File: config.mk
export PLATFORM = ihp-sg13g2
export DESIGN_NAME = unary_add_nch
export DESIGN_NICKNAME = d
export VERILOG_FILES = /design/src/rtl/unary_add_nch.sv
export SDC_FILE = /design/constraint.sdc
export NUM_CORES = 1
export LEC_CHECK = 0
export BUFFER_PORTS_ARGS = -buffer_cell sg13g2_buf_4
export CAP_MARGIN = 20
export CORE_AREA = 20 20 83 86
export DETAILED_ROUTE_END_ITERATION = 10
export DIE_AREA = 0 0 103 106
export GPL_ROUTABILITY_DRIVEN = 0
export PLACE_DENSITY = 0.48
export SLEW_MARGIN = 20
export SYNTH_ARGS = -nofsm -noshare
export SYNTH_HDL_FRONTEND = slang
export SYNTH_SLANG_ARGS = --single-unit
File: constraint.sdc
create_clock -name clk -period 1.11 [get_ports clk]
set_input_delay 0.2775 -clock clk [delete_from_list [all_inputs] [get_ports clk]]
set_output_delay 0.2775 -clock clk [all_outputs]
set_load 0.02 [all_outputs]
File: src/rtl/unary_add_nch.sv
// unary_add_nch: multi-operand unary (thermometer-stream) adder.
// Read phase counts the 1-bits of NCH serial unary streams into a CNT_W-bit
// accumulator; write phase re-emits the total on dout as a run of 1s followed
// by a one-cycle done pulse. C is a sticky overflow flag.
// Build option: define UNARY_ADD_SAT_EN to saturate the accumulator at
// 2^CNT_W-1 on overflow; otherwise it wraps modulo 2^CNT_W.
module unary_add_nch #(
  parameter int NCH   = 2,
  parameter int CNT_W = 4
) (
  input  logic           clk,
  input  logic           rst_n,
  input  logic           en,
  input  logic           read_or_write,
  input  logic [NCH-1:0] din,
  output logic           dout,
  output logic           C,
  output logic           busy,
  output logic           done
);

  // Popcount width and a sum width wide enough to hold acc + popcount exactly.
  localparam int PC_W  = $clog2(NCH + 1);
  localparam int SUM_W = ((CNT_W > PC_W) ? CNT_W : PC_W) + 1;

  localparam logic [CNT_W-1:0] ACC_MAX = '1;

  localparam logic [1:0] S_ACC  = 2'd0;
  localparam logic [1:0] S_EMIT = 2'd1;
  localparam logic [1:0] S_HOLD = 2'd2;

  logic [1:0]       state, state_nxt;
  logic [CNT_W-1:0] acc, acc_nxt;
  logic [CNT_W-1:0] rem, rem_nxt;
  logic             c_nxt;
  logic             dout_nxt;
  logic             done_nxt;

  logic [PC_W-1:0]  pop;
  logic [SUM_W-1:0] sum;
  logic             ovf;
  logic [CNT_W-1:0] acc_add;

  // Count the set bits across all input streams for this cycle.
  always_comb begin
    pop = '0;
    for (int unsigned i = 0; i < NCH; i++) begin
      pop = pop + PC_W'(din[i]);
    end
  end

  // Exact sum, overflow detect, and the accumulator value to store.
  always_comb begin
    sum = SUM_W'(acc) + SUM_W'(pop);
    ovf = (sum > SUM_W'(ACC_MAX));
`ifdef UNARY_ADD_SAT_EN
    acc_add = ovf ? ACC_MAX : sum[CNT_W-1:0];
`else
    acc_add = sum[CNT_W-1:0];
`endif
  end

  // Next-state and next-output decode; dout and done default low so both
  // only ever reflect the cycle they were produced in.
  always_comb begin
    state_nxt = state;
    acc_nxt   = acc;
    rem_nxt   = rem;
    c_nxt     = C;
    dout_nxt  = 1'b0;
    done_nxt  = 1'b0;
    case (state)
      S_ACC: begin
        if (en) begin
          if (!read_or_write) begin
            acc_nxt = acc_add;
            if (ovf) begin
              c_nxt = 1'b1;
            end
          end else begin
            rem_nxt   = acc;
            state_nxt = S_EMIT;
          end
        end
      end
      S_EMIT: begin
        if (en) begin
          if (rem != '0) begin
            dout_nxt = 1'b1;
            rem_nxt  = rem - CNT_W'(1);
          end else begin
            done_nxt  = 1'b1;
            state_nxt = S_HOLD;
          end
        end
      end
      S_HOLD: begin
        if (en && !read_or_write) begin
          acc_nxt   = '0;
          c_nxt     = 1'b0;
          state_nxt = S_ACC;
        end
      end
      default: begin
        state_nxt = S_ACC;
      end
    endcase
  end

  // State, datapath and output registers; busy is registered from the
  // next-state so it tracks S_EMIT without decoding after the flop.
  always_ff @(posedge clk or negedge rst_n) begin
    if (!rst_n) begin
      state <= S_ACC;
      acc   <= '0;
      rem   <= '0;
      C     <= 1'b0;
      dout  <= 1'b0;
      done  <= 1'b0;
      busy  <= 1'b0;
    end else begin
      state <= state_nxt;
      acc   <= acc_nxt;
      rem   <= rem_nxt;
      C     <= c_nxt;
      dout  <= dout_nxt;
      done  <= done_nxt;
      busy  <= (state_nxt == S_EMIT);
    end
  end

endmodule

==> reports/qor.txt, run 1 <==
wire per inst - 22.41 µm
Num Clock Sinks - 13
post-layout min period - 0.9346 ns
worst hold path class - in2async
Max Fclk - 1070 MHz
Longest Clk Path Bufs - 2
GRT overflow - 0
crit path kind - reg2reg
Num CTS Buffers - 3
P_leak - 147.1 nW
CTS HTree Levels - 1
antenna cells - 0
CTS resizes - 0
Setup crit end kind - flop
Mapped Area - 1339 µm²
RSZ-0062 raised after global routing - no
Post-Route Skew - 0.01147 ns
pwr dens - 1136 nW/µm²
main flop type after synthesis - dfrbpq_1
Final Util - 40.34%
Port Buf Inserts - 9
Remaining DRCs - 0
I/O pin count - 10
Netlist cell types - 28
DR iter-0 viols - 30
Logic pwr share - 34.4%
commonest cells after routing, fill and taps aside - 13 x dfrbpq_1, 13 x o21ai_1, 9 x buf_4
Syn Inst Count - 84
initial antenna violation count - 0
xor/xnor share of the synthesized area - 2.168%
sequential area share after synthesis - 47.56%
Ys Warns - 1
Die Y-Extent - 106 µm
core box area - 3774 µm²
Psw - 0.5255 mW
post-synthesis mux area share - 1.355%
Final Cycle Share - 84.20%
WP data required - 1.19 ns
vias in the first global route - 622
Die Width - 103 µm
DRT antenna net count - 0
Startpoint Class - flop
starting density of the core - 35.48%
Seq pwr share - 56.4%
fin nets - 109
vias per cell - 6.314
run status - finished, final reports clean
WL Metal3 - 1012 µm
Mean Syn Cell Area - 15.94 µm²
max-fanout violation count - 0
max cap viols - 0
Worst slew margin - 90.08%
crit path max fanout - 4
first-pass GRT wire length - 3744 µm
Fill cells - 242
Synth top area share - 47.56%
FF+latch count, synth - 13
Routed Metal2 length - 1201 µm
HPWL after DPL - 1752 µm
die area - 10920 µm²
share of layout cells above drive strength 1 - 17.65%
Worst EP arrival - 1.01 ns
drt pass-1 iters - 4
Global Route Usage Sum - 3.227%
DR vias - 644
Synth-to-Final Area Change - 13.69%
final wirelength - 2286 µm
post-CTS setup-driven buffer insertion count - 0
max-slew violation count - 0
CTS tree - built
P_int - 1.204 mW
Slew @ Worst Pin - 0.2488 ns
worst vdd ir - 4130 µV
Fin. Hold Viols - 0
Tap Cells - 0
num rows - 16
Switching Share - 30.39%
setup slack after placement - 0.09637 ns
Root Buffer - buf_2
Worst-Skew Late Latency - 0.18 ns
syn nets - 90
Clock power frac - 9.2%
pin count of the biggest net entering global routing - 9
clk slew on worst S/H paths - 0.08 ns
setup TNS - 0 ns
# setup viols final - 0
Metal4 routed WL - 71 µm
top cells by area, synth - dfrbpq_1 48%, o21ai_1 8.8%, a21oi_1 5.4%
Hold Buf Count CTS - 0
main combinational cell family by area after synthesis - simple AND/OR/NAND/NOR gates
final worst slack - 0.1754 ns
Yosys top cell by area - dfrbpq_1
post-synthesis compound-gate area fraction - 16.80%
Simple-Gate Fraction of Synth Area - 28.32%
power groups by stage:
stage	Clock, mW	Sequential, mW	Combinational [mW]
3_3_place_gp	0	0.994	0.598
5_1_grt	0.182	0.991	0.668
6_report	0.158	0.976	0.595
4_1_cts	0.164	0.978	0.596
2_1_floorplan	0	0.991	0.426
3_5_place_dp	0	0.991	0.592
synth_stat cells (2+ instances only):
cell type,instances
or2_1,2
inv_1,2
nand2b_1,4
and2_1,2
nor2_1,7
dfrbpq_1,13
nand3b_1,2
nor4_1,2
o21ai_1,13
nor2_2,2
nand2_1,2
nand3_1,4
a21oi_1,8
nor2b_1,5
nand4_1,2
a22oi_1,2
worst max-delay path, cell delays in order (launching register included):
cell and delay [ns]:
dfrbpq_1 0.23, nor4_2 0.24, nor2_2 0.10, nor2_2 0.09
mux2_1 0.17
cell type report:
class / count / area, µm² / area share, %
repair buffers: 17 / 190.5 / 12.51
clock buffers: 3 / 27.22 / 1.788
flip-flops and latches: 13 / 636.9 / 41.84
multi-input cells: 66 / 651.4 / 42.79
inverters: 2 / 10.89 / 0.7151
clock inverters: 1 / 5.443 / 0.3576
cells by family after synthesis:
kind of cell,Yosys count
multiplexers,1
XOR/XNOR,2
buffers and inverters,5
AND/OR/NAND/NOR,39
AO/OA/AOI/OAI,24
flip-flops,13
metrics by stage:
stage	std cells	hold WS [ns]	total power, mW	instance area [µm²]
6_report	102	0.2907	1.729	1522
5_1_grt	102	0.2780	1.842	1522
4_1_cts	102	0.2899	1.739	1522
3_5_place_dp	98	0.2930	1.583	1490
3_3_place_gp	98	0.2949	1.592	1490
2_1_floorplan	84	0.2726	1.418	1339
state kept, by name (all words and copies together), names as in the netlist:
signal / cells
done: 1
dout: 1
rem: 4
C: 1
state: 2
acc: 4
path summary, 6_finish.rpt:
kind	startpoint	to	slack (ns)	depth (start not counted)
worst max-delay path	rem[2]$_DFFE_PN0P_	rem[1]$_DFFE_PN0P_	0.18	4
worst min-delay path	rst_n	rem[3]$_DFFE_PN0P_	0.29	1
worst min register to register	C$_DFFE_PN0P_	C$_DFFE_PN0P_	0.30	2
max in group asynchronous	rst_n	acc[3]$_DFFE_PN0P_	0.62	2
min in group clk	C$_DFFE_PN0P_	C$_DFFE_PN0P_	0.30	2
worst max register to register	rem[2]$_DFFE_PN0P_	rem[1]$_DFFE_PN0P_	0.18	4
routing by layer:
layer | global-route usage, % | share of wire, %
Metal2 | 9.011 | 53
Metal4 | 0 | 3.1
Metal5 | 0 | 0
Metal3 | 4.575 | 44
(Power assumes the default switching activity.)
==> run 2, diff against run 1 <==
- PLACE_DENSITY: 0.48 -> 0.5
- clock period: 1.11 -> 0.8 ns (I/O delays scaled with it)
==> run 2 against run 1 <==
The run now ends with negative setup slack unresolved. Cell count is 27% higher. First-iteration DRC count is 17% lower. Worst hold slack worse by 0.070 ns. Global-route usage is 0.15 points higher. Combinational power is 95% higher. Critical path depth stayed put. Clock skew is 0.0064 ns lower. Sequential cell count stayed put. Utilization is 7.0 points higher. Maximum frequency is 5.5% higher. Design area is 17% higher. Via count is 12% higher. Critical path type unchanged. Critical endpoint unchanged.
==> reports/qor.txt, run 2 (same netlist as run 1, synthesis figures left out) <==
run status - complete, but fails checks
failing checks - negative setup slack
Metal4 routed WL - 18 µm
Switching Share - 30.33%
Fin. Hold Viols - 0
Buf+Inv Stages, Crit Path - 0
DRT antenna net count - 0
final hold slack - 0.2208 ns
crit path max fanout - 3
Final Cycle Share - 110.7%
r2r setup slk - -0.09 ns
vias in the first global route - 715
max-fanout violation count - 0
HPWL after DPL - 1916 µm
top flop regs - acc (4), rem (4), state (2)
CTS HTree Levels - 1
Design Area, Final - 1787 µm²
max-slew violation count - 0
share of layout cells above drive strength 1 - 23.85%
commonest non-fill, non-tap cell in the layout - buf_1
Tap Cells - 0
crit path kind - reg2reg
drt pass-1 iters - 3
cell mode on critical path - nor2_2
clk slew on worst S/H paths - 0.08 ns
P_int - 1.899 mW
# setup viols final - 5
Num Clock Sinks - 13
pwr dens - 1525 nW/µm²
final worst slack - -0.08563 ns
Worst-Skew Late Latency - 0.18 ns
commonest cells after routing, fill and taps aside - 29 x buf_1, 13 x o21ai_1, 10 x dfrbpq_1
CP delay by family, top - simple AND/OR/NAND/NOR gates
I/O pin count - 10
Global Route Usage Sum - 3.381%
first-pass GRT wire length - 4104 µm
WL Metal3 - 1032 µm
worst vdd ir - 15840 µV
Final Util - 47.36%
cells along the critical path - nor4_2 > nor2_2 > nor2_2 > mux2_1
Worst EP arrival - 0.96 ns
r2r worst-path depth - 4
WP data required - 0.88 ns
Post-Route Skew - 0.005069 ns
pin count of the biggest net entering global routing - 9
Synth-to-Final Area Change - 33.47%
Die Width - 103 µm
DR iter-0 viols - 25
FF-to-FF Start - rem[1]$_DFFE_PN0P_
initial antenna violation count - 0
max cap viols - 0
final wirelength - 2525 µm
wire per inst - 19.42 µm
Setup crit end kind - flop
RR Endpoint - rem[1]$_DFFE_PN0P_
Routed Metal2 length - 1474 µm
Worst slew margin - 91.67%
starting density of the core - 35.48%
antenna cells - 0
DP Area - 1662 µm²
Startpoint Class - flop
CTS tree - built
Seq pwr share - 49.1%
GRT overflow - 0
Slew @ Worst Pin - 0.2087 ns
post-layout min period - 0.8856 ns
CP max-delay cell - nor4_2
die area - 10920 µm²
slowest stage delay, CP - 0.22 ns
Clock power frac - 8.2%
P_leak - 130.9 nW
Num CTS Buffers - 3
Die Y-Extent - 106 µm
num rows - 16
fin nets - 137
vias per cell - 5.554
Max Fclk - 1129 MHz
Remaining DRCs - 0
Root Buffer - buf_2
Longest Clk Path Bufs - 2
RSZ-0062 raised after global routing - yes
DR vias - 722
Psw - 0.8264 mW
core box area - 3774 µm²
worst hold path class - in2async
Logic pwr share - 42.7%
Port Buf Inserts - 9
[run 2: cell count changes in the layout (fill, tap and decap cells not counted), sizes merged]
| cell | before | now |
|---|---|---|
| buf | 20 | 48 |
[run 2: area by class of cell]
cell class / count / area, µm²
multi-input cells: 66 / 667.7
clock inverters: 1 / 5.443
flip-flops and latches: 13 / 642.3
clock buffers: 3 / 27.22
repair buffers: 45 / 433.6
fillers: 240 / 1987
inverters: 2 / 10.89
[run 2: timing repair]
item | CTS | global route
endpoints found under the hold margin | 0 | 0
setup endpoints to repair | 11 | 12
resized for setup | 4 | 9
setup buffers | 5 | 3
hold buffers | 0 | 0
pin swaps | 5 | 9
[run 2: worst max-delay path by stage]
stage | start | endpoint | slack, ns | cells after the start
2_1_floorplan | rem[1]$_DFFE_PN0P_ | rem[1]$_DFFE_PN0P_ | -0.02 | 4
3_3_place_gp | din[1] | C$_DFFE_PN0P_ | -0.1 | 5
3_5_place_dp | din[1] | C$_DFFE_PN0P_ | -0.12 | 5
4_1_cts | rem[3]$_DFFE_PN0P_ | rem[1]$_DFFE_PN0P_ | -0.05 | 4
5_1_grt | rem[1]$_DFFE_PN0P_ | rem[1]$_DFFE_PN0P_ | -0.14 | 4
6_report | rem[1]$_DFFE_PN0P_ | rem[1]$_DFFE_PN0P_ | -0.09 | 4
[run 2: power by group through the flow]
stage          combinational (mW)  sequential, mW  clock, mW
3_3_place_gp                0.993            1.35          0
2_1_floorplan               0.594            1.38          0
6_report                     1.16            1.34      0.224
4_1_cts                      1.05            1.33      0.235
3_5_place_dp                0.981            1.35          0
5_1_grt                      1.28            1.36      0.255
[run 2: through the flow]
step / std cells / setup WS (ns) / total power [mW] / TNS, ns
finish: 130 / -0.08563 / 2.725 / -0.2394
global placement: 120 / -0.09534 / 2.342 / -0.6950
floorplan: 84 / -0.02061 / 1.973 / -0.03297
global route: 130 / -0.1424 / 2.898 / -0.7150
detailed placement: 120 / -0.1156 / 2.334 / -0.6641
CTS: 129 / -0.04642 / 2.622 / -0.09361
[run 2: worst register-to-register path: cells and delay by family, from the launching register on]
family           cells  stage delay [ns]
and+or+nand+nor      3             0.40
DFF                  1             0.21
muxes                1             0.17
[run 2: layer usage]
layer	part of all wire, %	vias to the layer above	track usage (%)
Metal2	58	319	9.241
Metal1	-	399	-
Metal4	0.71	0	0
Metal3	41	4	4.937
Metal5	0	-	0
==> run 3, diff against run 2 <==
- PLACE_DENSITY: 0.5 -> 0.48
- clock period: 0.8 -> 1 ns (I/O delays scaled with it)
==> run 3 against run 2 <==
The flow now finishes without violations. Sequential cell count did not move. Worst setup slack improved by 0.19 ns. Maximum frequency fell by 0.79%. Total power fell by 29%. Critical path type unchanged. Cell count fell by 19%. Largest cell class unchanged. Register-to-register slack improved by 0.19 ns. Worst hold slack improved by 0.056 ns. Die area did not move. Clock power fell by 24%.
==> reports/qor.txt, run 3 (same netlist as run 1, synthesis figures left out) <==
Longest Clk Path Bufs - 2
commonest cells after routing, fill and taps aside - 13 x dfrbpq_1, 13 x o21ai_1, 10 x buf_1
vias per cell - 5.933
num rows - 16
Startpoint Class - flop
Slew @ Worst Pin - 0.2018 ns
CTS HTree Levels - 1
CTS tree - built
cells along the critical path - nor4_2 > nor2_2 > nor2_2 > mux2_1
Setup crit end kind - flop
Worst-Skew Late Latency - 0.17 ns
Num CTS Buffers - 3
DRT antenna net count - 0
wire per inst - 22.67 µm
pwr dens - 1255 nW/µm²
CP delay by family, top - simple AND/OR/NAND/NOR gates
Layout Cells excl Fill - 105
max-slew violation count - 0
max cap viols - 0
post-placement cell count - 101
DR iter-0 viols - 30
Die Width - 103 µm
post-layout min period - 0.8927 ns
starting density of the core - 35.48%
Buf+Inv Stages, Crit Path - 0
share of layout cells above drive strength 1 - 17.14%
setup slack after placement - 0.03552 ns
max-fanout violation count - 0
vias in the first global route - 626
worst vdd ir - 5882 µV
Worst EP arrival - 0.96 ns
Post-Route Skew - 0.005891 ns
crit path max fanout - 4
RSZ-0062 raised after global routing - no
pin count of the biggest net entering global routing - 9
top flop regs - acc (4), rem (4), state (2)
DR vias - 623
cell mode on critical path - nor2_2
# setup viols final - 0
clk slew on worst S/H paths - 0.08 ns
Hold Buf Count CTS - 0
Fin. Hold Viols - 0
Tap Cells - 0
Max Fclk - 1120 MHz
Fill cells - 250
Final Cycle Share - 89.27%
I/O pin count - 10
first-pass GRT wire length - 3852 µm
Worst slew margin - 91.95%
GRT overflow - 0
run status - finished, final reports clean
Remaining DRCs - 0
fin nets - 112
HPWL after DPL - 1890 µm
crit path kind - reg2reg
Port Buf Inserts - 9
P_leak - 143.9 nW
initial antenna violation count - 0
Die Y-Extent - 106 µm
WP data required - 1.07 ns
drt pass-1 iters - 4
antenna cells - 0
final worst slack - 0.1073 ns
Num Clock Sinks - 13
post-CTS setup-driven buffer insertion count - 0
setup TNS - 0 ns
Root Buffer - buf_2
worst hold path class - in2async
core box area - 3774 µm²
die area - 10920 µm²
CP max-delay cell - dfrbpq_1
final wirelength - 2380 µm
Final Util - 40.91%
Synth-to-Final Area Change - 15.31%
slowest stage delay, CP - 0.23 ns
Global Route Usage Sum - 3.246%
CTS resizes - 0
==> run 3: worst paths after layout <==
kind,start,endpoint,slack [ns],cells after the start
setup / recovery,rem[2]$_DFFE_PN0P_,rem[1]$_DFFE_PN0P_,0.11,4
hold / removal,rst_n,acc[0]$_DFFE_PN0P_,0.28,1
setup reg to reg,rem[2]$_DFFE_PN0P_,rem[1]$_DFFE_PN0P_,0.11,4
hold reg to reg,C$_DFFE_PN0P_,C$_DFFE_PN0P_,0.31,2
max in group asynchronous,rst_n,state[0]$_DFF_PN0_,0.52,2
min in group clk,en,dout$_DFF_PN0_,0.29,3
==> run 3: layout make-up <==
type	instances	area [µm²]	share of cell area [%]
Multi-Input combinational cell	66	651.4	42.19
Sequential cell	13	636.9	41.25
Timing Repair Buffer	20	212.3	13.75
Clock buffer	3	27.22	1.763
Inverter	2	10.89	0.7051
Clock inverter	1	5.443	0.3525
==> run 3: metal layers <==
| metal | vias to the layer above | GRT usage [%] | wire, µm |
|---|---|---|---|
| Metal4 | 0 | 0.04598 | 56 |
| Metal5 | - | 0 | 0 |
| Metal2 | 258 | 8.690 | 1343 |
| Metal3 | 15 | 4.839 | 980 |
| Metal1 | 350 | - | - |
==> run 3: power by group <==
group          switching, mW  internal, mW
Clock                  0.108        0.0635
Combinational          0.354         0.319
Sequential             0.132         0.961
Total                  0.593          1.34
==> run 3: metrics by stage <==
stage               cell area, µm²  total power [mW]  hold WS [ns]
CTS                           1544             1.948        0.2738
finish                        1544             1.938        0.2769
floorplan                     1339             1.574        0.2726
global route                  1544             2.051        0.2701
detailed placement            1511             1.785        0.2909
global placement              1511             1.784        0.2863
